`config.mk`:
```
export PLATFORM = asap7
export DESIGN_NAME = shadow_dump_sequencer_flat
export DESIGN_NICKNAME = d
export VERILOG_FILES = /design/src/rtl/shadow_dump_sequencer_if.sv /design/src/rtl/shadow_dump_sequencer.sv /design/src/flat_wrapper.sv
export SDC_FILE = /design/constraint.sdc
export NUM_CORES = 1
export LEC_CHECK = 0
export ABC_AREA = 1
export BUFFER_PORTS_ARGS = -buffer_cell BUFx3_ASAP7_75t_R
export CAP_MARGIN = 15
export CORE_MARGIN = 3
export CORE_UTILIZATION = 49
export CORNER = WC
export CTS_BUF_LIST = BUFx4_ASAP7_75t_R BUFx8_ASAP7_75t_R
export DETAILED_ROUTE_END_ITERATION = 8
export GPL_ROUTABILITY_DRIVEN = 0
export PLACE_DENSITY = 0.77
export REMOVE_ABC_BUFFERS = 1
export SYNTH_ARGS = -nofsm -noshare
export SYNTH_HDL_FRONTEND = slang
export SYNTH_SLANG_ARGS = --single-unit
```
`constraint.sdc`:
```
# times in ps, capacitances in fF
create_clock -name sh_clk -period 400 [get_ports sh_clk]
set_input_delay 20 -clock sh_clk [delete_from_list [all_inputs] [get_ports sh_clk]]
set_output_delay 20 -clock sh_clk [all_outputs]
set_load 1 [all_outputs]
```
`src/rtl/shadow_dump_sequencer_if.sv`:
```
// shadow_dump_sequencer_if
//   Bundles the trigger, chain-group and serial-dump signals of the shadow
//   dump sequencer.
//   Modports:
//     master - the sequencer. It takes in trig, chain_mask and the per-chain
//              ch_out/ch_out_vld/ch_out_done, and drives c_en, dump_en, dout,
//              dout_vld, dout_chain, busy, round_done and err_timeout.
//     slave  - the debug controller plus the chain groups (the opposite
//              directions).
//   Parameter NUM_CHAINS sets the per-chain vector widths; CW is the chain-id
//   width.
interface shadow_dump_sequencer_if #(
    parameter int NUM_CHAINS = 4
) ();
    localparam int CW = (NUM_CHAINS > 1) ? $clog2(NUM_CHAINS) : 1;

    logic                  trig;
    logic [NUM_CHAINS-1:0] chain_mask;
    logic                  c_en;
    logic [NUM_CHAINS-1:0] dump_en;
    logic [NUM_CHAINS-1:0] ch_out;
    logic [NUM_CHAINS-1:0] ch_out_vld;
    logic [NUM_CHAINS-1:0] ch_out_done;
    logic                  dout;
    logic                  dout_vld;
    logic [CW-1:0]         dout_chain;
    logic                  busy;
    logic                  round_done;
    logic                  err_timeout;

    modport master (
        input  trig, chain_mask, ch_out, ch_out_vld, ch_out_done,
        output c_en, dump_en, dout, dout_vld, dout_chain, busy, round_done, err_timeout
    );

    modport slave (
        output trig, chain_mask, ch_out, ch_out_vld, ch_out_done,
        input  c_en, dump_en, dout, dout_vld, dout_chain, busy, round_done, err_timeout
    );
endinterface

```
`src/rtl/shadow_dump_sequencer.sv`:
```
// shadow_dump_sequencer
//   Runs capture-freeze-dump rounds over NUM_CHAINS shadow chain groups that
//   share one serial port. While idle, capture stays enabled. A trigger
//   freezes every chain. The selected chains are then granted one at a time,
//   lowest index first. The granted chain's serial bits are forwarded, tagged
//   with its id. Every output is registered.
//   Ports:
//     sh_clk, sh_rst_n - clock, asynchronous active-low reset
//     bus (master)     - trig/chain_mask in, c_en/dump_en out, per-chain
//                        ch_out/ch_out_vld/ch_out_done in, dout/dout_vld/
//                        dout_chain out, busy/round_done/err_timeout out
//   Optional feature: define SHADOW_DUMP_TIMEOUT_EN to build a per-chain
//   watchdog (parameter TIMEOUT). When it is left undefined, err_timeout is
//   tied to 0.
//
//   state    | meaning
//   ---------+-------------------------------------------------------------
//   S_IDLE   | capture enabled, waiting for trig
//   S_FREEZE | capture dropped, letting chains settle for FREEZE_CYC cycles
//   S_SELECT | pick lowest pending chain and grant it, or finish the round
//   S_DUMP   | forward granted chain's bits until it reports done
//   S_FINISH | pulse round_done, re-enable capture
module shadow_dump_sequencer #(
    parameter int NUM_CHAINS = 4,
    parameter int FREEZE_CYC = 2
`ifdef SHADOW_DUMP_TIMEOUT_EN
    ,
    parameter int TIMEOUT    = 1024
`endif
) (
    input  logic                   sh_clk,
    input  logic                   sh_rst_n,
    shadow_dump_sequencer_if.master bus
);
    localparam int CW = (NUM_CHAINS > 1) ? $clog2(NUM_CHAINS) : 1;

    typedef enum logic [2:0] {
        S_IDLE   = 3'd0,
        S_FREEZE = 3'd1,
        S_SELECT = 3'd2,
        S_DUMP   = 3'd3,
        S_FINISH = 3'd4
    } state_t;

    state_t                state_q, state_d;
    logic [3:0]            frz_q, frz_d;
    logic [NUM_CHAINS-1:0] pending_q, pending_d;
    logic [CW-1:0]         sel_q, sel_d;
    logic [NUM_CHAINS-1:0] dump_en_q, dump_en_d;
    logic                  c_en_q, c_en_d;
    logic                  busy_q, busy_d;
    logic                  round_done_q, round_done_d;
    logic                  dout_q, dout_d;
    logic                  dout_vld_q, dout_vld_d;
    logic [CW-1:0]         dout_chain_q, dout_chain_d;
    logic [CW-1:0]         low_idx;

`ifdef SHADOW_DUMP_TIMEOUT_EN
    localparam int WW = (TIMEOUT > 2) ? $clog2(TIMEOUT) : 1;
    // Reloading to TIMEOUT-2 and firing on terminal count 0 makes err land
    // exactly TIMEOUT cycles after the last valid bit.
    localparam logic [WW-1:0] WD_RELOAD = WW'(TIMEOUT - 2);
    logic [WW-1:0] wd_q, wd_d;
    logic          err_q, err_d;
`endif

    // Lowest set bit of pending: scanning downward leaves the smallest index.
    always_comb begin
        low_idx = '0;
        for (int i = NUM_CHAINS - 1; i >= 0; i--) begin
            if (pending_q[i]) low_idx = CW'(i);
        end
    end

    always_comb begin
        state_d      = state_q;
        frz_d        = frz_q;
        pending_d    = pending_q;
        sel_d        = sel_q;
        dump_en_d    = dump_en_q;
        c_en_d       = c_en_q;
        busy_d       = busy_q;
        round_done_d = 1'b0;
        dout_d       = dout_q;
        dout_vld_d   = 1'b0;
        dout_chain_d = dout_chain_q;
`ifdef SHADOW_DUMP_TIMEOUT_EN
        wd_d         = wd_q;
        err_d        = err_q;
`endif
        case (state_q)
            S_IDLE: begin
                c_en_d = 1'b1;
                busy_d = 1'b0;
                if (bus.trig) begin
                    pending_d = bus.chain_mask;
                    c_en_d    = 1'b0;
                    busy_d    = 1'b1;
                    frz_d     = 4'(FREEZE_CYC - 1);
                    state_d   = S_FREEZE;
                end
            end
            S_FREEZE: begin
                if (frz_q == 4'd0) state_d = S_SELECT;
                else               frz_d   = frz_q - 4'd1;
            end
            S_SELECT: begin
                sel_d = low_idx;
                if (pending_q == '0) begin
                    state_d = S_FINISH;
                end else begin
                    dump_en_d = NUM_CHAINS'(1) << low_idx;
                    state_d   = S_DUMP;
`ifdef SHADOW_DUMP_TIMEOUT_EN
                    wd_d      = WD_RELOAD;
`endif
                end
            end
            S_DUMP: begin
                dout_d       = bus.ch_out[sel_q];
                dout_vld_d   = bus.ch_out_vld[sel_q];
                dout_chain_d = sel_q;
                if (bus.ch_out_done[sel_q]) begin
                    pending_d[sel_q] = 1'b0;
                    dump_en_d        = '0;
                    state_d          = S_SELECT;
                end
`ifdef SHADOW_DUMP_TIMEOUT_EN
                else if (bus.ch_out_vld[sel_q]) begin
                    wd_d = WD_RELOAD;
                end else if (wd_q == '0) begin
                    err_d            = 1'b1;
                    pending_d[sel_q] = 1'b0;
                    dump_en_d        = '0;
                    state_d          = S_SELECT;
                end else begin
                    wd_d = wd_q - 1'b1;
                end
`endif
            end
            S_FINISH: begin
                round_done_d = 1'b1;
                c_en_d       = 1'b1;
                busy_d       = 1'b0;
                state_d      = S_IDLE;
            end
            default: state_d = S_IDLE;
        endcase
    end

    always_ff @(posedge sh_clk or negedge sh_rst_n) begin
        if (!sh_rst_n) begin
            state_q      <= S_IDLE;
            frz_q        <= '0;
            pending_q    <= '0;
            sel_q        <= '0;
            dump_en_q    <= '0;
            c_en_q       <= 1'b0;
            busy_q       <= 1'b0;
            round_done_q <= 1'b0;
            dout_q       <= 1'b0;
            dout_vld_q   <= 1'b0;
            dout_chain_q <= '0;
`ifdef SHADOW_DUMP_TIMEOUT_EN
            wd_q         <= '0;
            err_q        <= 1'b0;
`endif
        end else begin
            state_q      <= state_d;
            frz_q        <= frz_d;
            pending_q    <= pending_d;
            sel_q        <= sel_d;
            dump_en_q    <= dump_en_d;
            c_en_q       <= c_en_d;
            busy_q       <= busy_d;
            round_done_q <= round_done_d;
            dout_q       <= dout_d;
            dout_vld_q   <= dout_vld_d;
            dout_chain_q <= dout_chain_d;
`ifdef SHADOW_DUMP_TIMEOUT_EN
            wd_q         <= wd_d;
            err_q        <= err_d;
`endif
        end
    end

    assign bus.c_en       = c_en_q;
    assign bus.dump_en    = dump_en_q;
    assign bus.dout       = dout_q;
    assign bus.dout_vld   = dout_vld_q;
    assign bus.dout_chain = dout_chain_q;
    assign bus.busy       = busy_q;
    assign bus.round_done = round_done_q;
`ifdef SHADOW_DUMP_TIMEOUT_EN
    assign bus.err_timeout = err_q;
`else
    assign bus.err_timeout = 1'b0;
`endif
endmodule

```
`src/flat_wrapper.sv`:
```
// flat-port wrapper written by rule: the top's interface ports become plain ports
module shadow_dump_sequencer_flat 
#(
    parameter int NUM_CHAINS = 4,
    parameter int FREEZE_CYC = 2

)
  (sh_clk, sh_rst_n, bus_trig, bus_chain_mask, bus_ch_out, bus_ch_out_vld, bus_ch_out_done, bus_c_en, bus_dump_en, bus_dout, bus_dout_vld, bus_dout_chain, bus_busy, bus_round_done, bus_err_timeout);
  shadow_dump_sequencer_if #(.NUM_CHAINS(NUM_CHAINS)) bus_i ();
  input  logic sh_clk;
  input  logic sh_rst_n;
  input wire logic [$bits(bus_i.trig)-1:0] bus_trig;
  input wire logic [$bits(bus_i.chain_mask)-1:0] bus_chain_mask;
  input wire logic [$bits(bus_i.ch_out)-1:0] bus_ch_out;
  input wire logic [$bits(bus_i.ch_out_vld)-1:0] bus_ch_out_vld;
  input wire logic [$bits(bus_i.ch_out_done)-1:0] bus_ch_out_done;
  output wire logic [$bits(bus_i.c_en)-1:0] bus_c_en;
  output wire logic [$bits(bus_i.dump_en)-1:0] bus_dump_en;
  output wire logic [$bits(bus_i.dout)-1:0] bus_dout;
  output wire logic [$bits(bus_i.dout_vld)-1:0] bus_dout_vld;
  output wire logic [$bits(bus_i.dout_chain)-1:0] bus_dout_chain;
  output wire logic [$bits(bus_i.busy)-1:0] bus_busy;
  output wire logic [$bits(bus_i.round_done)-1:0] bus_round_done;
  output wire logic [$bits(bus_i.err_timeout)-1:0] bus_err_timeout;
  assign bus_i.trig = bus_trig;
  assign bus_i.chain_mask = bus_chain_mask;
  assign bus_i.ch_out = bus_ch_out;
  assign bus_i.ch_out_vld = bus_ch_out_vld;
  assign bus_i.ch_out_done = bus_ch_out_done;
  assign bus_c_en = bus_i.c_en;
  assign bus_dump_en = bus_i.dump_en;
  assign bus_dout = bus_i.dout;
  assign bus_dout_vld = bus_i.dout_vld;
  assign bus_dout_chain = bus_i.dout_chain;
  assign bus_busy = bus_i.busy;
  assign bus_round_done = bus_i.round_done;
  assign bus_err_timeout = bus_i.err_timeout;
  shadow_dump_sequencer #(.NUM_CHAINS(NUM_CHAINS), .FREEZE_CYC(FREEZE_CYC)) u_core (.sh_clk(sh_clk), .sh_rst_n(sh_rst_n), .bus(bus_i));
endmodule
```
**Word-level counts from Yosys, hierarchy flattened**

Cells that the tools add are included.

- Bits in latches: 0
- Output and inout bits: 12
- Memories kept: 0
- Register bits: 24
- RAM bits: 0
- ROM bits: 0

- Muxes and demuxes: 32
- Shift-type cells: 1
- Equal/unequal tests: 9
- Reduce and logical (&&, ||, !) cells: 12
- Add/sub/neg operators: 1
- Bitwise logic cells: 2
- Div/mod/pow operators: 0
- Magnitude comparators: 2
- $mul: 0

Operators with widths:

| kind | number |
|---|---|
| 2-to-1 mux 4 bit | 6 |
| case mux 4 bit (2 select lines) | 3 |
| 2-to-1 mux 3 bit | 4 |
| case mux 3 bit (4 select lines) | 1 |
| AND reduction 3 bit | 4 |
| logical NOT 4 bit | 2 |
| 2-to-1 mux 1 bit | 8 |
| 2-to-1 mux 2 bit | 4 |
| nonzero test 2 bit | 4 |
| binary-select mux 1 bit (select 2 bit) | 3 |
| equality test 3 x 2 -> 1 bit (second input constant) | 2 |
| != test 2 bit (second input constant) | 3 |
| bitwise AND 4 bit | 1 |
| != test 2 x 1 -> 1 bit (second input constant) | 2 |
| NOT 4 bit | 1 |
| case mux 1 bit (2 select lines) | 2 |
| left shift 1 x 2 -> 4 bit (first input constant) | 1 |
| subtractor 4 x 1 -> 4 bit (second input constant) | 1 |
| equality test 3 x 1 -> 1 bit (second input constant) | 1 |
| equality test 3 bit (second input constant) | 1 |
| logical NOT 3 bit | 1 |
| less-than comparator 2 x 3 -> 1 bit (second input constant) | 1 |
| demux 1 bit (select 2 bit) | 1 |
| greater-or-equal comparator 2 x 1 -> 1 bit (second input constant) | 1 |
| logical AND 1 bit | 1 |

**Longest topological paths before layout**

Gate-level depths: netlist of run 1.

- Depth in word-level cells: 8
- Depth in mapped cells: 8
- Gate-level depth less buffers: 7

**Least setup slack after synthesis of run 1**

No wires, ideal clock.

- Path kind: register to register
- From: register u_core.state_q[0]
- To: register u_core.frz_q[0]
- Stages on the path, launching flop included: 6
- Required time: 360.3 ps
- Arrival: 325.6 ps
- Setup slack: 34.7 ps
- Library setup time: 39.7 ps
- Path through: DFFASRHQNx1 > NOR2x1 > NAND2x1 > AOI21x1 > OR2x2 > OAI21x1

- Cells in the longest elaborated chain, start to end: 3

Ends and longest elaborated chain:

| item | line | source |
|---|---|---|
| from (decl) | shadow_dump_sequencer.sv:45 | `state_t state_q, state_d;` |
| from (signal assigned) | shadow_dump_sequencer.sv:169 | `state_q <= state_d;` |
| equality test 3 x 1 -> 1 bit / logical NOT 3 bit (equally long branches) | shadow_dump_sequencer.sv:91 | `case (state_q)` |
| != test 2 bit (no line) / nonzero test 2 bit (equally long branches) | n/a |  |
| AND reduction 3 bit (no line) | n/a |  |
| to (signal assigned) | shadow_dump_sequencer.sv:170 | `frz_q <= frz_d;` |
| to (decl) | shadow_dump_sequencer.sv:46 | `logic [3:0] frz_q, frz_d;` |

Parallel ways exist; a longest one is shown, timed or not.
A chain may end at the register's enable or synchronous reset.

**Worst setup path after layout of run 1**

- From: register u_core.sel_q[0]
- To: register u_core.dout_vld_q (netlist: u_core.bus.dout_vld)

- Cells in the longest elaborated chain, start to end: 3

Ends and longest elaborated chain:

| item | line | source |
|---|---|---|
| from (decl) | shadow_dump_sequencer.sv:48 | `logic [CW-1:0] sel_q, sel_d;` |
| from (signal assigned) | shadow_dump_sequencer.sv:172 | `sel_q <= sel_d;` |
| binary-select mux 1 bit (select 2 bit) | shadow_dump_sequencer.sv:121 | `dout_vld_d = bus.ch_out_vld[sel_q];` |
| 2-to-1 mux 1 bit (implied by the code) | shadow_dump_sequencer.sv:121 |  |
| 2-to-1 mux 1 bit | shadow_dump_sequencer.sv:91 |  |
| net u_core.dout_vld_d | shadow_dump_sequencer.sv:54 | `logic dout_vld_q, dout_vld_d;` |
| to (signal assigned) | shadow_dump_sequencer.sv:178 | `dout_vld_q <= dout_vld_d;` |
| to (decl) | shadow_dump_sequencer.sv:54 |  |

The timed path passes the listed nets, and every way through them passes these cells. The select of a mux whose other input is x is not followed.

==> results by stage, run 1 <==
Clock tree:
- Post-CTS repair changed the size of 0 cells.
- The worst-skew pair later-pin latency is 77 ps.
- After clock tree synthesis, the clock-pin slew on the worst setup and hold paths is 38 ps.
- CTS placed an instance of BUFx4 at the clock tree root.
- The number of buffers on the longest clock path is 2.
- The number of H-tree levels is 1.
- Clock tree synthesis inserted a total of 3 buffers.
- TritonCTS built the clock tree.
- The total number of clock tree sinks is 24.

Global routing:
- The global-route total usage across every layer is 3.490%.
- After global routing the overflow that remains totals 0.
- The first global-routing pass estimated 746 microns of wire.
- The largest net degree at the start of global routing is 25.
- The via count of the first global-routing pass came to 1,575.

Final layout:
- The filler cells instantiated in the layout total 253.
- The repair_antennas step left the layout with diodes totalling 0.
- The post-synthesis to final-layout area growth is 29.29%.
- The number of nets in the finished design is 272.
- The share of layout cells above drive strength 1 is 31.35%.

Power and ir drop:
- The post-layout total power is 0.3855 mW.
- The share of total power dissipated in combinational logic is 64.1%.
- The net switching power figure is 0.1792 mW.
- The relative contribution of the clock network to total power is 8.8%.
- The static leakage is 285.2 nW.
- The worst voltage drop across the vdd grid is 3082 uV.
- Dividing total power by cell area gives a power density of 12,940 nW/um^2.
- The sequential power share is 27.2%.
- Of the total power, the share spent switching nets is 46.48%.
- The internal power component is 0.2060 mW.

Worst hold path:
- The class of the tightest hold or removal check is in2reg.
- Along the worst hold path, the cell count comes to 4.
- The endpoint of the worst hold path is u_core.bus.dout$_DFFE_PN0P_.
- The worst hold path begins at bus_ch_out[0].

Synth:
- In this run the mean area of a mapped cell was 0.1317 sq um.
- After synthesis, the cell types taking the most area are DFFASRHQNx1 39%, NAND2x1 11%, OAI21x1 10%.
- By count the netlist is led by 29 x NAND2x1, 24 x DFFASRHQNx1, 21 x INVx1, 21 x NOR2x1, 20 x OAI21x1.
- The top cell type by area accounts for 39.47% of the synthesized area.
- The post-synthesis share of cell area spent on xor and xnor gates is 0%.
- The library cell with the highest instance count after synthesis is NAND2x1.
- The sequential element share of the synthesized area is 39.47%.
- The leading area contributor after synthesis is DFFASRHQNx1.
- The async set or reset register ratio after synthesis is 100.0%.
- The post-synthesis share of cell area spent on full adders, half adders and majority gates is 0%.
- In this run, synthesis produced a sequential element count of 24.
- For this run, the leading register cell type out of synthesis is DFFASRHQNx1.
- The synthesized netlist devotes 28.46% of its cell area to simple gates.
- The synthesized netlist devotes 23.97% of its cell area to compound gates.
- The yosys synthesis warning count is 1.
- The post-synthesis instance area is 23.05 sq um.
- After synthesis, the netlist uses 24 different library cells.
- Counting every instance in the synthesized netlist gives 175.
- The combinational family with the most area after synthesis is simple AND/OR/NAND/NOR gates.

Timing:
- Clock skew on the completed layout was measured at 4.634 ps.
- The final count of hold timing violations came to 0.
- Setup violations remaining at the end of the flow were counted as 0.
- Setup repair after global routing left no endpoint under its margin.
- Setup total negative slack on the finished layout was measured at 0 ps.
- The top achievable clock speed is 2617 MHz.
- The share of the cycle needed by the critical path after routing is 95.53%.
- The worst slew margin relative to its limit is 50.65%.
- The clock period could shrink to 382.1 ps.
- The number of pins exceeding their max-slew limit in the final report is 0.
- For the pin with the worst max-slew slack, the measured transition is 157.9 ps.

Placed design:
- The post-detailed-placement half-perimeter wirelength is 384.3 microns.
- The number of buffers added on ports is 29.

Run status:
- The run finished with clean final reports.

Die:
- The total I/O pin count is 31.
- The area enclosed by the die boundary is 165.3 sq um.
- The height of the die is 12.86 microns.
- The initial utilization of the core area, before any placement, comes to 52.28%.
- The core region is 44.09 sq um.
- The floorplan die width is 12.86 microns.
- The number of placement rows is 24.

Run:
- The max-cap violation count is 0.

Worst setup path:
- At the worst endpoint, the arrival time is 435 ps.
- The combined buffer and inverter count along the critical path is 4.
- In this run the worst setup path begins at u_core.sel_q[0]$_DFFE_PN0P_.
- The master of the slowest instance on the critical path is DFFASRHQNx1.
- STA classifies the critical path endpoint as a flop.
- The type of the worst setup path is reg2reg.
- The required time of the critical path is 453 ps.
- The launch point of the worst reg-to-reg path is u_core.sel_q[0]$_DFFE_PN0P_.
- The worst-path maximum fanout is 6.
- The worst register-to-register path has a setup slack of 18 ps.
- The stage delay of the slowest cell on the critical path is 143 ps.
- The critical path startpoint category is a flop.
- The most frequent cell on the critical path is BUFx2.
- Traced cell by cell, the critical path runs through INVx4 > BUFx2 > AND3x1 > AOI21x1 > BUFx2 > AOI21x1 > BUFx2.
- The number of cells on the worst reg-to-reg path is 7.
- The endpoint identified for the worst register-to-register timing path is u_core.bus.dout_vld$_DFF_PN0_.
- Among cell families on the critical path, the largest total delay comes from flip-flops.

Routing:
- The total wirelength of the detailed-routed design is 475 microns.
- The remaining routing DRC violations is 0.
- The starting DRC count in detailed routing is 17.
- After detailed routing, the number of vias per cell comes to 5.537.
- For this block, the via count after detailed routing is 1,661.
- Dividing the detail-routed wire length by the instance count gives 1.583 microns.
- Before antenna repair, the detailed router went through 2 iterations.
- The antenna violation net count after detailed routing is 0.
==> worst max-delay path by stage <==
stage                     cells past startpoint  slack (ps)                                end
final                                         7          18      u_core.bus.dout_vld$_DFF_PN0_
after global routing                          7           4    u_core.pending_q[0]$_DFFE_PN0P_
after CTS                                     6          18    u_core.pending_q[0]$_DFFE_PN0P_
after detailed placement                      7          24    u_core.pending_q[0]$_DFFE_PN0P_
after global placement                        6          23  u_core.bus.dump_en[1]$_DFFE_PN0P_
after floorplan                               5          17      u_core.state_q[0]$_DFFE_PN0P_
==> state kept, by name (all words and copies together), names as in the netlist <==
signal	flops
u_core.bus.dout	1
u_core.frz_q	4
u_core.bus.dout_chain	2
u_core.bus.dump_en	4
u_core.state_q	3
u_core.bus.dout_vld	1
u_core.bus.busy	1
u_core.bus.round_done	1
u_core.sel_q	2
u_core.bus.c_en	1
u_core.pending_q	4
==> timing repair <==
action | CTS | global route
setup buffers | 0 | 2
endpoints found under the setup margin | 0 | 1
endpoints found under the hold margin | 31 | 1
hold buffers | 13 | 1
==> tightest hold or removal path: stages <==
cell and delay, ps:
BUFx3 21, AO21x1 34, OAI21x1 20, OAI21x1 12
==> cell usage in the layout, fill, tap and decap left out <==
cell,instances
NAND2x1,29
BUFx3,29
BUFx2,24
DFFASRHQNx1,24
TIEHIx1,24
INVx1,21
NOR2x1,21
OAI21x1,20
AO21x1,15
AOI21x1,12
AND2x2,9
AND3x1,4
BUFx4,3
INVx4,2
NOR3x2,2
INVx2,2
OR2x2,2
OA21x2,2
NAND2x2,1
AOI22x1,1
NOR2x2,1
AO22x1,1
TIELOx1,1
BUFx8,1
BUFx6f,1
==> routing by layer <==
| layer | global-route usage (%) | vias to the layer above | wire length (microns) |
|---|---|---|---|
| M4 | 1.394 | 36 | 43 |
| M7 | 0 | - | 0 |
| M6 | 0 | 0 | 0 |
| M5 | 1.980 | 4 | 42 |
| M1 | - | 679 | - |
| M3 | 6.527 | 74 | 220 |
| M2 | 7.177 | 868 | 168 |
==> power groups by stage <==
| stage | combinational (mW) | sequential [mW] | clock, mW |
|---|---|---|---|
| after floorplan | 0.186 | 0.110 | 0 |
| after global placement | 0.237 | 0.109 | 0 |
| after detailed placement | 0.237 | 0.109 | 0 |
| after CTS | 0.242 | 0.108 | 0.0347 |
| after global routing | 0.262 | 0.106 | 0.0363 |
| final | 0.247 | 0.105 | 0.0339 |
==> layout make-up <==
class                      instances  area [sq um]  area share [%]
sequential                        24         9.098           30.53
multi-input combinational        120         12.09           40.56
tie                               25         1.094           3.669
clock buffer                       4        0.4811           1.614
inverter                          25         1.210           4.061
timing repair buffer              54         4.432           14.87
tap                               48         1.400           4.697
==> per-stage QoR <==
step | hold WS (ps) | utilization, % | cell area [sq um] | setup slack [ps] | std cells
2_1_floorplan | -8.248 | - | 23.49 | 16.87 | 194
3_3_place_gp | 40.02 | 63.69 | 28.08 | 22.84 | 280
3_5_place_dp | 41.19 | 63.69 | 28.08 | 23.66 | 280
4_1_cts | 0.1189 | 66.93 | 29.51 | 17.63 | 297
5_1_grt | 2.406 | 67.59 | 29.80 | 3.877 | 300
6_report | 3.089 | 67.59 | 29.80 | 17.87 | 300
==> cells by family (layout without fill, tap and decap cells) <==
kind of cell / after synthesis / after routing
and+or+nand+nor: 69 / 69
AOI/OAI and AO/OA: 51 / 51
buffers and inverters: 29 / 83
DFF: 24 / 24
other: 2 / 25
Note: power is estimated with default switching activity, not from simulation.
==> run 2: changes to the inputs <==
--- a/config.mk
+++ b/config.mk
@@ -11,7 +11,7 @@
 export CORE_MARGIN = 3
 export CORE_UTILIZATION = 49
 export CORNER = WC
-export CTS_BUF_LIST = BUFx4_ASAP7_75t_R BUFx8_ASAP7_75t_R
+export CTS_BUF_LIST = BUFx8_ASAP7_75t_R BUFx16f_ASAP7_75t_R
 export DETAILED_ROUTE_END_ITERATION = 8
 export GPL_ROUTABILITY_DRIVEN = 0
 export PLACE_DENSITY = 0.77
==> results by stage, run 2 (same netlist as run 1, synthesis figures left out) <==
Clock tree:
- The clock transition at the registers of the reported paths is 25 ps.
- In this run, post-CTS hold repair placed 4 buffers.
- In this run, CTS created clock tree buffers numbering 3.
- The number of post-CTS setup repair buffers is 0.
- The root buffer selected by CTS is BUFx8.
- TritonCTS built the clock tree.
- The number of H-tree levels is 1.
- The worst-skew pair later-pin latency is 65 ps.
- The number of buffers on the longest clock path is 2.
- The total number of clock tree sinks is 24.
- In this run, post-CTS repair resized a total of 0 instances.

Worst setup path:
- The master of the slowest instance on the critical path is DFFASRHQNx1.
- The launch point of the worst reg-to-reg path is u_core.state_q[1]$_DFFE_PN0P_.
- STA puts the critical path data required time at 458 ps.
- The critical path startpoint category is a flop.
- The count of cell instances traversed by the critical path is 6.
- On the worst path, the slowest cell contributes a delay of 135 ps.
- The category of the worst setup path capture point is a flop.
- The critical path starts at u_core.state_q[1]$_DFFE_PN0P_.
- The type of the worst setup path is reg2reg.
- The combined buffer and inverter count along the critical path is 0.
- Grouping stages by cell kind, the critical path spends the most delay in flip-flops.
- At the worst endpoint, the arrival time is 438 ps.
- Along the worst path, the maximum fanout reaches 5.
- The critical path goes through NAND2x2 > NOR2x2 > AOI21x1 > AOI21x1 > NAND2x1 > NAND2x1.
- The number of cell instances on the worst register-to-register path is 6.

Timing:
- At the pin with the least slew margin, the transition time is 159.7 ps.
- Setup repair after global routing left no endpoint under its margin.
- In the finished design, the share of the clock period the worst path needs comes to 94.88%.
- The final count of negative-setup-slack endpoints is 0.
- Hold is met by 11.10 ps.
- The number of pins exceeding their max-slew limit in the final report is 0.
- Headroom to the max-slew limit came out at 50.08%.
- The post-layout minimum cycle time is 379.5 ps.
- Timing would allow up to 2635 MHz.
- The clock tree skew after final layout is 2.985 ps.
- The final count of hold timing violations is 0.
- The setup TNS is 0 ps.

Routing:
- The total wirelength of the detailed-routed design is 466 microns.
- The remaining routing DRC violations is 0.
- The antenna violation net count after detailed routing is 0.
- The via total after detailed routing is 1,629.
- The starting DRC count in detailed routing is 28.
- The first detailed-routing pass took 2 iterations.
- After detailed routing, the average wire length per cell comes to 1.618 microns.
- The via density per instance is 5.656.

Global routing:
- Entering global routing, the biggest net connects 25 pins.
- The leftover overflow at the end of global routing is 0.
- The global-route total usage across every layer is 3.448%.
- The via count of the first global-routing pass is 1,525.
- The global-route wire length before repair is 731 microns.

Final layout:
- For this run, the share of the core covered by cells in the final layout is 65.94%.
- The finished cells cover 29.07 sq um.
- The number of nets in the finished design is 260.
- The filler cell count in the final layout is 259.
- In the layout the commonest cells are 29 x NAND2x1, 29 x BUFx3, 24 x DFFASRHQNx1, 24 x TIEHIx1.
- The repair_antennas step left the layout with diodes totalling 0.
- The post-synthesis to final-layout area growth is 26.12%.
- The share of layout cells above drive strength 1 is 27.92%.

Die:
- The floorplan step set the die width to 12.86 microns.
- The height of the die is 12.86 microns.
- The core footprint is 44.09 sq um.
- The area enclosed by the die boundary is 165.3 sq um.
- Once the floorplan was initialized, standard cells occupied 52.28% of the core.
- The total I/O pin count is 31.
- The number of placement rows is 24.

Placed design:
- Port buffering added 29 buffers.
- The placement-stage cell area is 28.08 sq um.
- The post-detailed-placement half-perimeter wirelength is 384.3 microns.

Power and ir drop:
- The power density relative to cell area is 13,380 nW/um^2.
- The design draws 0.3890 mW.
- The worst voltage drop across the vdd grid is 3145 uV.
- The static leakage is 276.7 nW.

Worst hold path:
- Counting instances, the worst hold path has a depth of 4.
- In this run the most critical hold path is launched from bus_ch_out_vld[3].
- The path class of the tightest hold or removal check is in2reg.

Run:
- The max-cap violation count is 0.

Run status:
- The run finished with clean final reports.
==> run 2: final timing paths <==
path	end	slack, ps
max in group asynchronous	u_core.pending_q[1]$_DFFE_PN0P_	341
max reg2reg	u_core.pending_q[0]$_DFFE_PN0P_	20
min	u_core.bus.dout_vld$_DFF_PN0_	11
min in group asynchronous	u_core.frz_q[1]$_DFFE_PN0P_	24
min reg2reg	u_core.bus.dout$_DFFE_PN0P_	84
max	u_core.pending_q[0]$_DFFE_PN0P_	20
==> run 2: worst reg2reg max path, stage delays in order, from the launching register on <==
cell	delay, ps
DFFASRHQNx1	135
NAND2x2	52
NOR2x2	33
AOI21x1	55
AOI21x1	53
NAND2x1	30
NAND2x1	16
==> run 2: where the power goes <==
part	switching, mW	total, mW	internal (mW)	leakage [nW]
clock network	0.0175	0.0441	0.0266	13.2
registers	0.0234	0.108	0.0846	51.6
logic	0.138	0.237	0.0991	212
==> run 2: per-stage QoR <==
step / cells / setup WS [ps]
2_1_floorplan: 194 / 16.87
3_3_place_gp: 280 / 22.84
3_5_place_dp: 280 / 23.66
4_1_cts: 288 / 17.64
5_1_grt: 288 / 0.2713
6_report: 288 / 20.48
==> run 2: cell type report <==
type,count,area [sq um],share of cell area [%]
multi-input cells,120,12.09,41.57
flip-flops and latches,24,9.098,31.29
repair buffers,42,3.485,11.99
well taps,48,1.400,4.814
inverters,25,1.210,4.162
tie cells,25,1.094,3.761
clock buffers,4,0.6998,2.407
==> run 2: layer usage <==
metal | wire, microns | share of wire [%] | global-route usage, %
M7 | 0 | 0 | 0
M6 | 0 | 0 | 0
M5 | 46 | 9.9 | 2.004
M4 | 38 | 8.2 | 1.466
M3 | 207 | 44 | 6.272
M2 | 172 | 37 | 7.177
==> run 3: changes to the inputs <==
--- a/config.mk
+++ b/config.mk
@@ -14,7 +14,7 @@
 export CTS_BUF_LIST = BUFx8_ASAP7_75t_R BUFx16f_ASAP7_75t_R
 export DETAILED_ROUTE_END_ITERATION = 8
 export GPL_ROUTABILITY_DRIVEN = 0
-export PLACE_DENSITY = 0.77
+export PLACE_DENSITY = 0.8
 export REMOVE_ABC_BUFFERS = 1
 export SYNTH_ARGS = -nofsm -noshare
 export SYNTH_HDL_FRONTEND = slang
==> constraint.sdc (replaced) <==
# times in ps, capacitances in fF
create_clock -name sh_clk -period 333 [get_ports sh_clk]
set_input_delay 16.65 -clock sh_clk [delete_from_list [all_inputs] [get_ports sh_clk]]
set_output_delay 16.65 -clock sh_clk [all_outputs]
set_load 1 [all_outputs]
==> results by stage, run 3 (same netlist as run 1, synthesis figures left out) <==
Clock tree:
- For this design, the sink count on the clock tree is 24.
- The clock transition at the registers of the reported paths is 25 ps.
- The worst-skew pair later-pin latency is 65 ps.
- TritonCTS built the clock tree.
- Counting the buffers created by CTS gives 3.
- The cell sitting at the root of the clock tree is a BUFx8.
- CTS built an H-tree with a depth of 1.
- The clock passes through at most 2 buffers.

Timing:
- The final count of negative-setup-slack endpoints is 10.
- Summed over all failing endpoints, the final setup total negative slack is -43.44 ps.
- The pin slew with the least headroom to its limit is 159.4 ps.
- The post-layout minimum cycle time is 341.6 ps.
- Setup repair after global routing could not meet its margin everywhere.
- The share of the cycle needed by the critical path after routing is 102.6%.
- The number of pins exceeding their max-slew limit in the final report was 0.
- Measured against its own limit, the worst slew margin works out to 50.18%.
- The final count of hold timing violations is 0.
- The clock tree skew after final layout is 2.739 ps.
- Once routing completed, OpenROAD measured the worst setup slack at -8.604 ps.
- Timing would allow up to 2927 MHz.

Routing:
- The antenna violation net count after detailed routing is 0.
- The via total after detailed routing is 1,737.
- The routed design has 498 microns of wire.
- For this run, design rule violations remaining after detail routing come to 0.
- The starting DRC count in detailed routing is 12.
- The length of the first detailed-routing pass in iterations is 2.
- The via density per instance is 5.411.
- The mean routed wirelength per cell is 1.551 microns.

Final layout:
- The number of diodes added for antenna fixing is 0.
- The most common cell after layout, fill and taps aside is BUFx3.
- In the layout the commonest cells are 40 x BUFx3, 26 x BUFx2, 24 x NAND2x1, 24 x DFFASRHQNx1, 24 x TIEHIx1.
- In the final design database the tool counted 293 nets.
- The post-synthesis to final-layout area growth is 42.31%.
- Fill cells in the final layout number 228.
- The share of layout cells above drive strength 1 is 38.83%.
- The cell area after layout is 32.81 sq um.

Power and ir drop:
- Dividing total power by cell area gives a power density of 16,430 nW/um^2.
- IR analysis of the VDD net gives a maximum drop of 4089 uV.
- The switching share of total power is 44.24%.
- In this run, the clock network consumes 8.6% of the power.
- In this run the power spent charging and discharging nets is 0.2385 mW.
- The share of total power dissipated in sequential elements is 22.1%.
- Combinational logic burns 69.3% of the power.
- The design draws 0.5391 mW.
- The internal power component is 0.3003 mW.
- In this run the static leakage power is 350.4 nW.

Global routing:
- The global-route total usage across every layer is 3.844%.
- The first global-routing pass estimated 807 microns of wire.
- The via count of the first global-routing pass was 1,635.
- The leftover overflow at the end of global routing is 0.
- Entering global routing, the biggest net connects 25 pins.

Worst setup path:
- In this run the worst path has a maximum fanout of 6.
- STA puts the critical path data arrival time at 379 ps.
- The setup path with the least slack is of type reg2reg.
- The category of the worst setup path capture point is a flop.
- The critical path startpoint category is a flop.
- STA puts the critical path data required time at 370 ps.

Die:
- The floorplan die width is 12.86 microns.
- Once the floorplan was initialized, standard cells occupied 52.28% of the core.
- The area enclosed by the die boundary is 165.3 sq um.
- The core region is 44.09 sq um.
- The total I/O pin count is 31.
- The floorplan step set the die height to 12.86 microns.
- The floorplan has 24 rows.

Run:
- The max-cap violation count is 0.

Run status:
- The run finished, with violations left.
- The checks that failed: negative setup slack.

Placed design:
- In this run the cell area measured after placement is 30.30 sq um.
- The number of buffers added on ports is 29.
- The post-detailed-placement half-perimeter wirelength is 386.9 microns.

Worst hold path:
- The worst hold path belongs to the class in2reg.
## run 3: cell types whose count changed in the layout (fill, tap and decap cells not counted), sizes merged
cell	delta
BUF	+31
INV	+1
NOR3	+1
## run 3: what timing repair did
| action | in CTS | in global routing |
|---|---|---|
| pin swaps | 11 | 17 |
| endpoints found under the setup margin | 15 | 18 |
| resized for setup | 9 | 13 |
| gates cloned | 1 | 0 |
| endpoints found under the hold margin | 25 | 0 |
| setup buffers | 4 | 2 |
| hold buffers | 6 | 0 |
## run 3: metrics by stage
step | hold WS (ps) | worst slack (ps) | cells | utilization, %
4_1_cts | 4.577 | -13.41 | 320 | 73.28
3_3_place_gp | 35.79 | -11.43 | 305 | 68.72
3_5_place_dp | 35.46 | -15.91 | 305 | 68.72
6_report | 2.938 | -8.604 | 321 | 74.40
2_1_floorplan | -11.60 | -50.13 | 194 | -
5_1_grt | 5.462 | -19.93 | 321 | 74.40
## run 3: critical path: stages (launching register included)
cell and delay [ps]:
DFFASRHQNx1 93, BUFx6f 41, INVx5 14, NAND2x2 12, AOI21x1 27, NOR2x1 31, AOI21x1 48, NAND2x1 25
NAND2x1 20
## run 3: final cells by class
class	instances	area, sq um	share of cell area [%]
Tap cell	48	1.400	4.267
Clock inverter	1	0.07290	0.2222
Tie cell	25	1.094	3.333
Sequential cell	24	9.098	27.73
Clock buffer	3	0.5249	1.600
Multi-Input combinational cell	121	12.87	39.24
Inverter	25	1.239	3.778
Timing Repair Buffer	74	6.503	19.82
## run 3: final timing paths
check / endpoint / cells after the start / start / slack (ps)
setup / recovery: u_core.pending_q[3]$_DFFE_PN0P_ / 8 / u_core.sel_q[0]$_DFFE_PN0P_ / -9
hold / removal: u_core.pending_q[2]$_DFFE_PN0P_ / 5 / bus_chain_mask[2] / 3
setup reg to reg: u_core.pending_q[3]$_DFFE_PN0P_ / 8 / u_core.sel_q[0]$_DFFE_PN0P_ / -9
hold reg to reg: u_core.bus.dout$_DFFE_PN0P_ / 1 / u_core.bus.dout$_DFFE_PN0P_ / 83
max in group asynchronous: u_core.sel_q[1]$_DFFE_PN0P_ / 3 / sh_rst_n / 277
min in group asynchronous: u_core.bus.dout_vld$_DFF_PN0_ / 3 / sh_rst_n / 16
## run 3: power groups by stage
| stage | combinational (mW) | sequential, mW | clock, mW |
|---|---|---|---|
| finish | 0.374 | 0.119 | 0.0462 |
| global route | 0.394 | 0.121 | 0.0488 |
| CTS | 0.364 | 0.121 | 0.0464 |
| detailed placement | 0.339 | 0.122 | 0 |
| global placement | 0.335 | 0.121 | 0 |
| floorplan | 0.223 | 0.132 | 0 |
## run 3: per-layer routing
metal / wire length (microns) / GRT usage [%] / vias up
M7: 0 / 0 / -
M6: 0 / 0 / 0
M5: 50 / 2.469 / 0
M4: 35 / 1.274 / 28
M3: 239 / 7.311 / 76
M2: 173 / 7.752 / 910
M1: - / - / 723
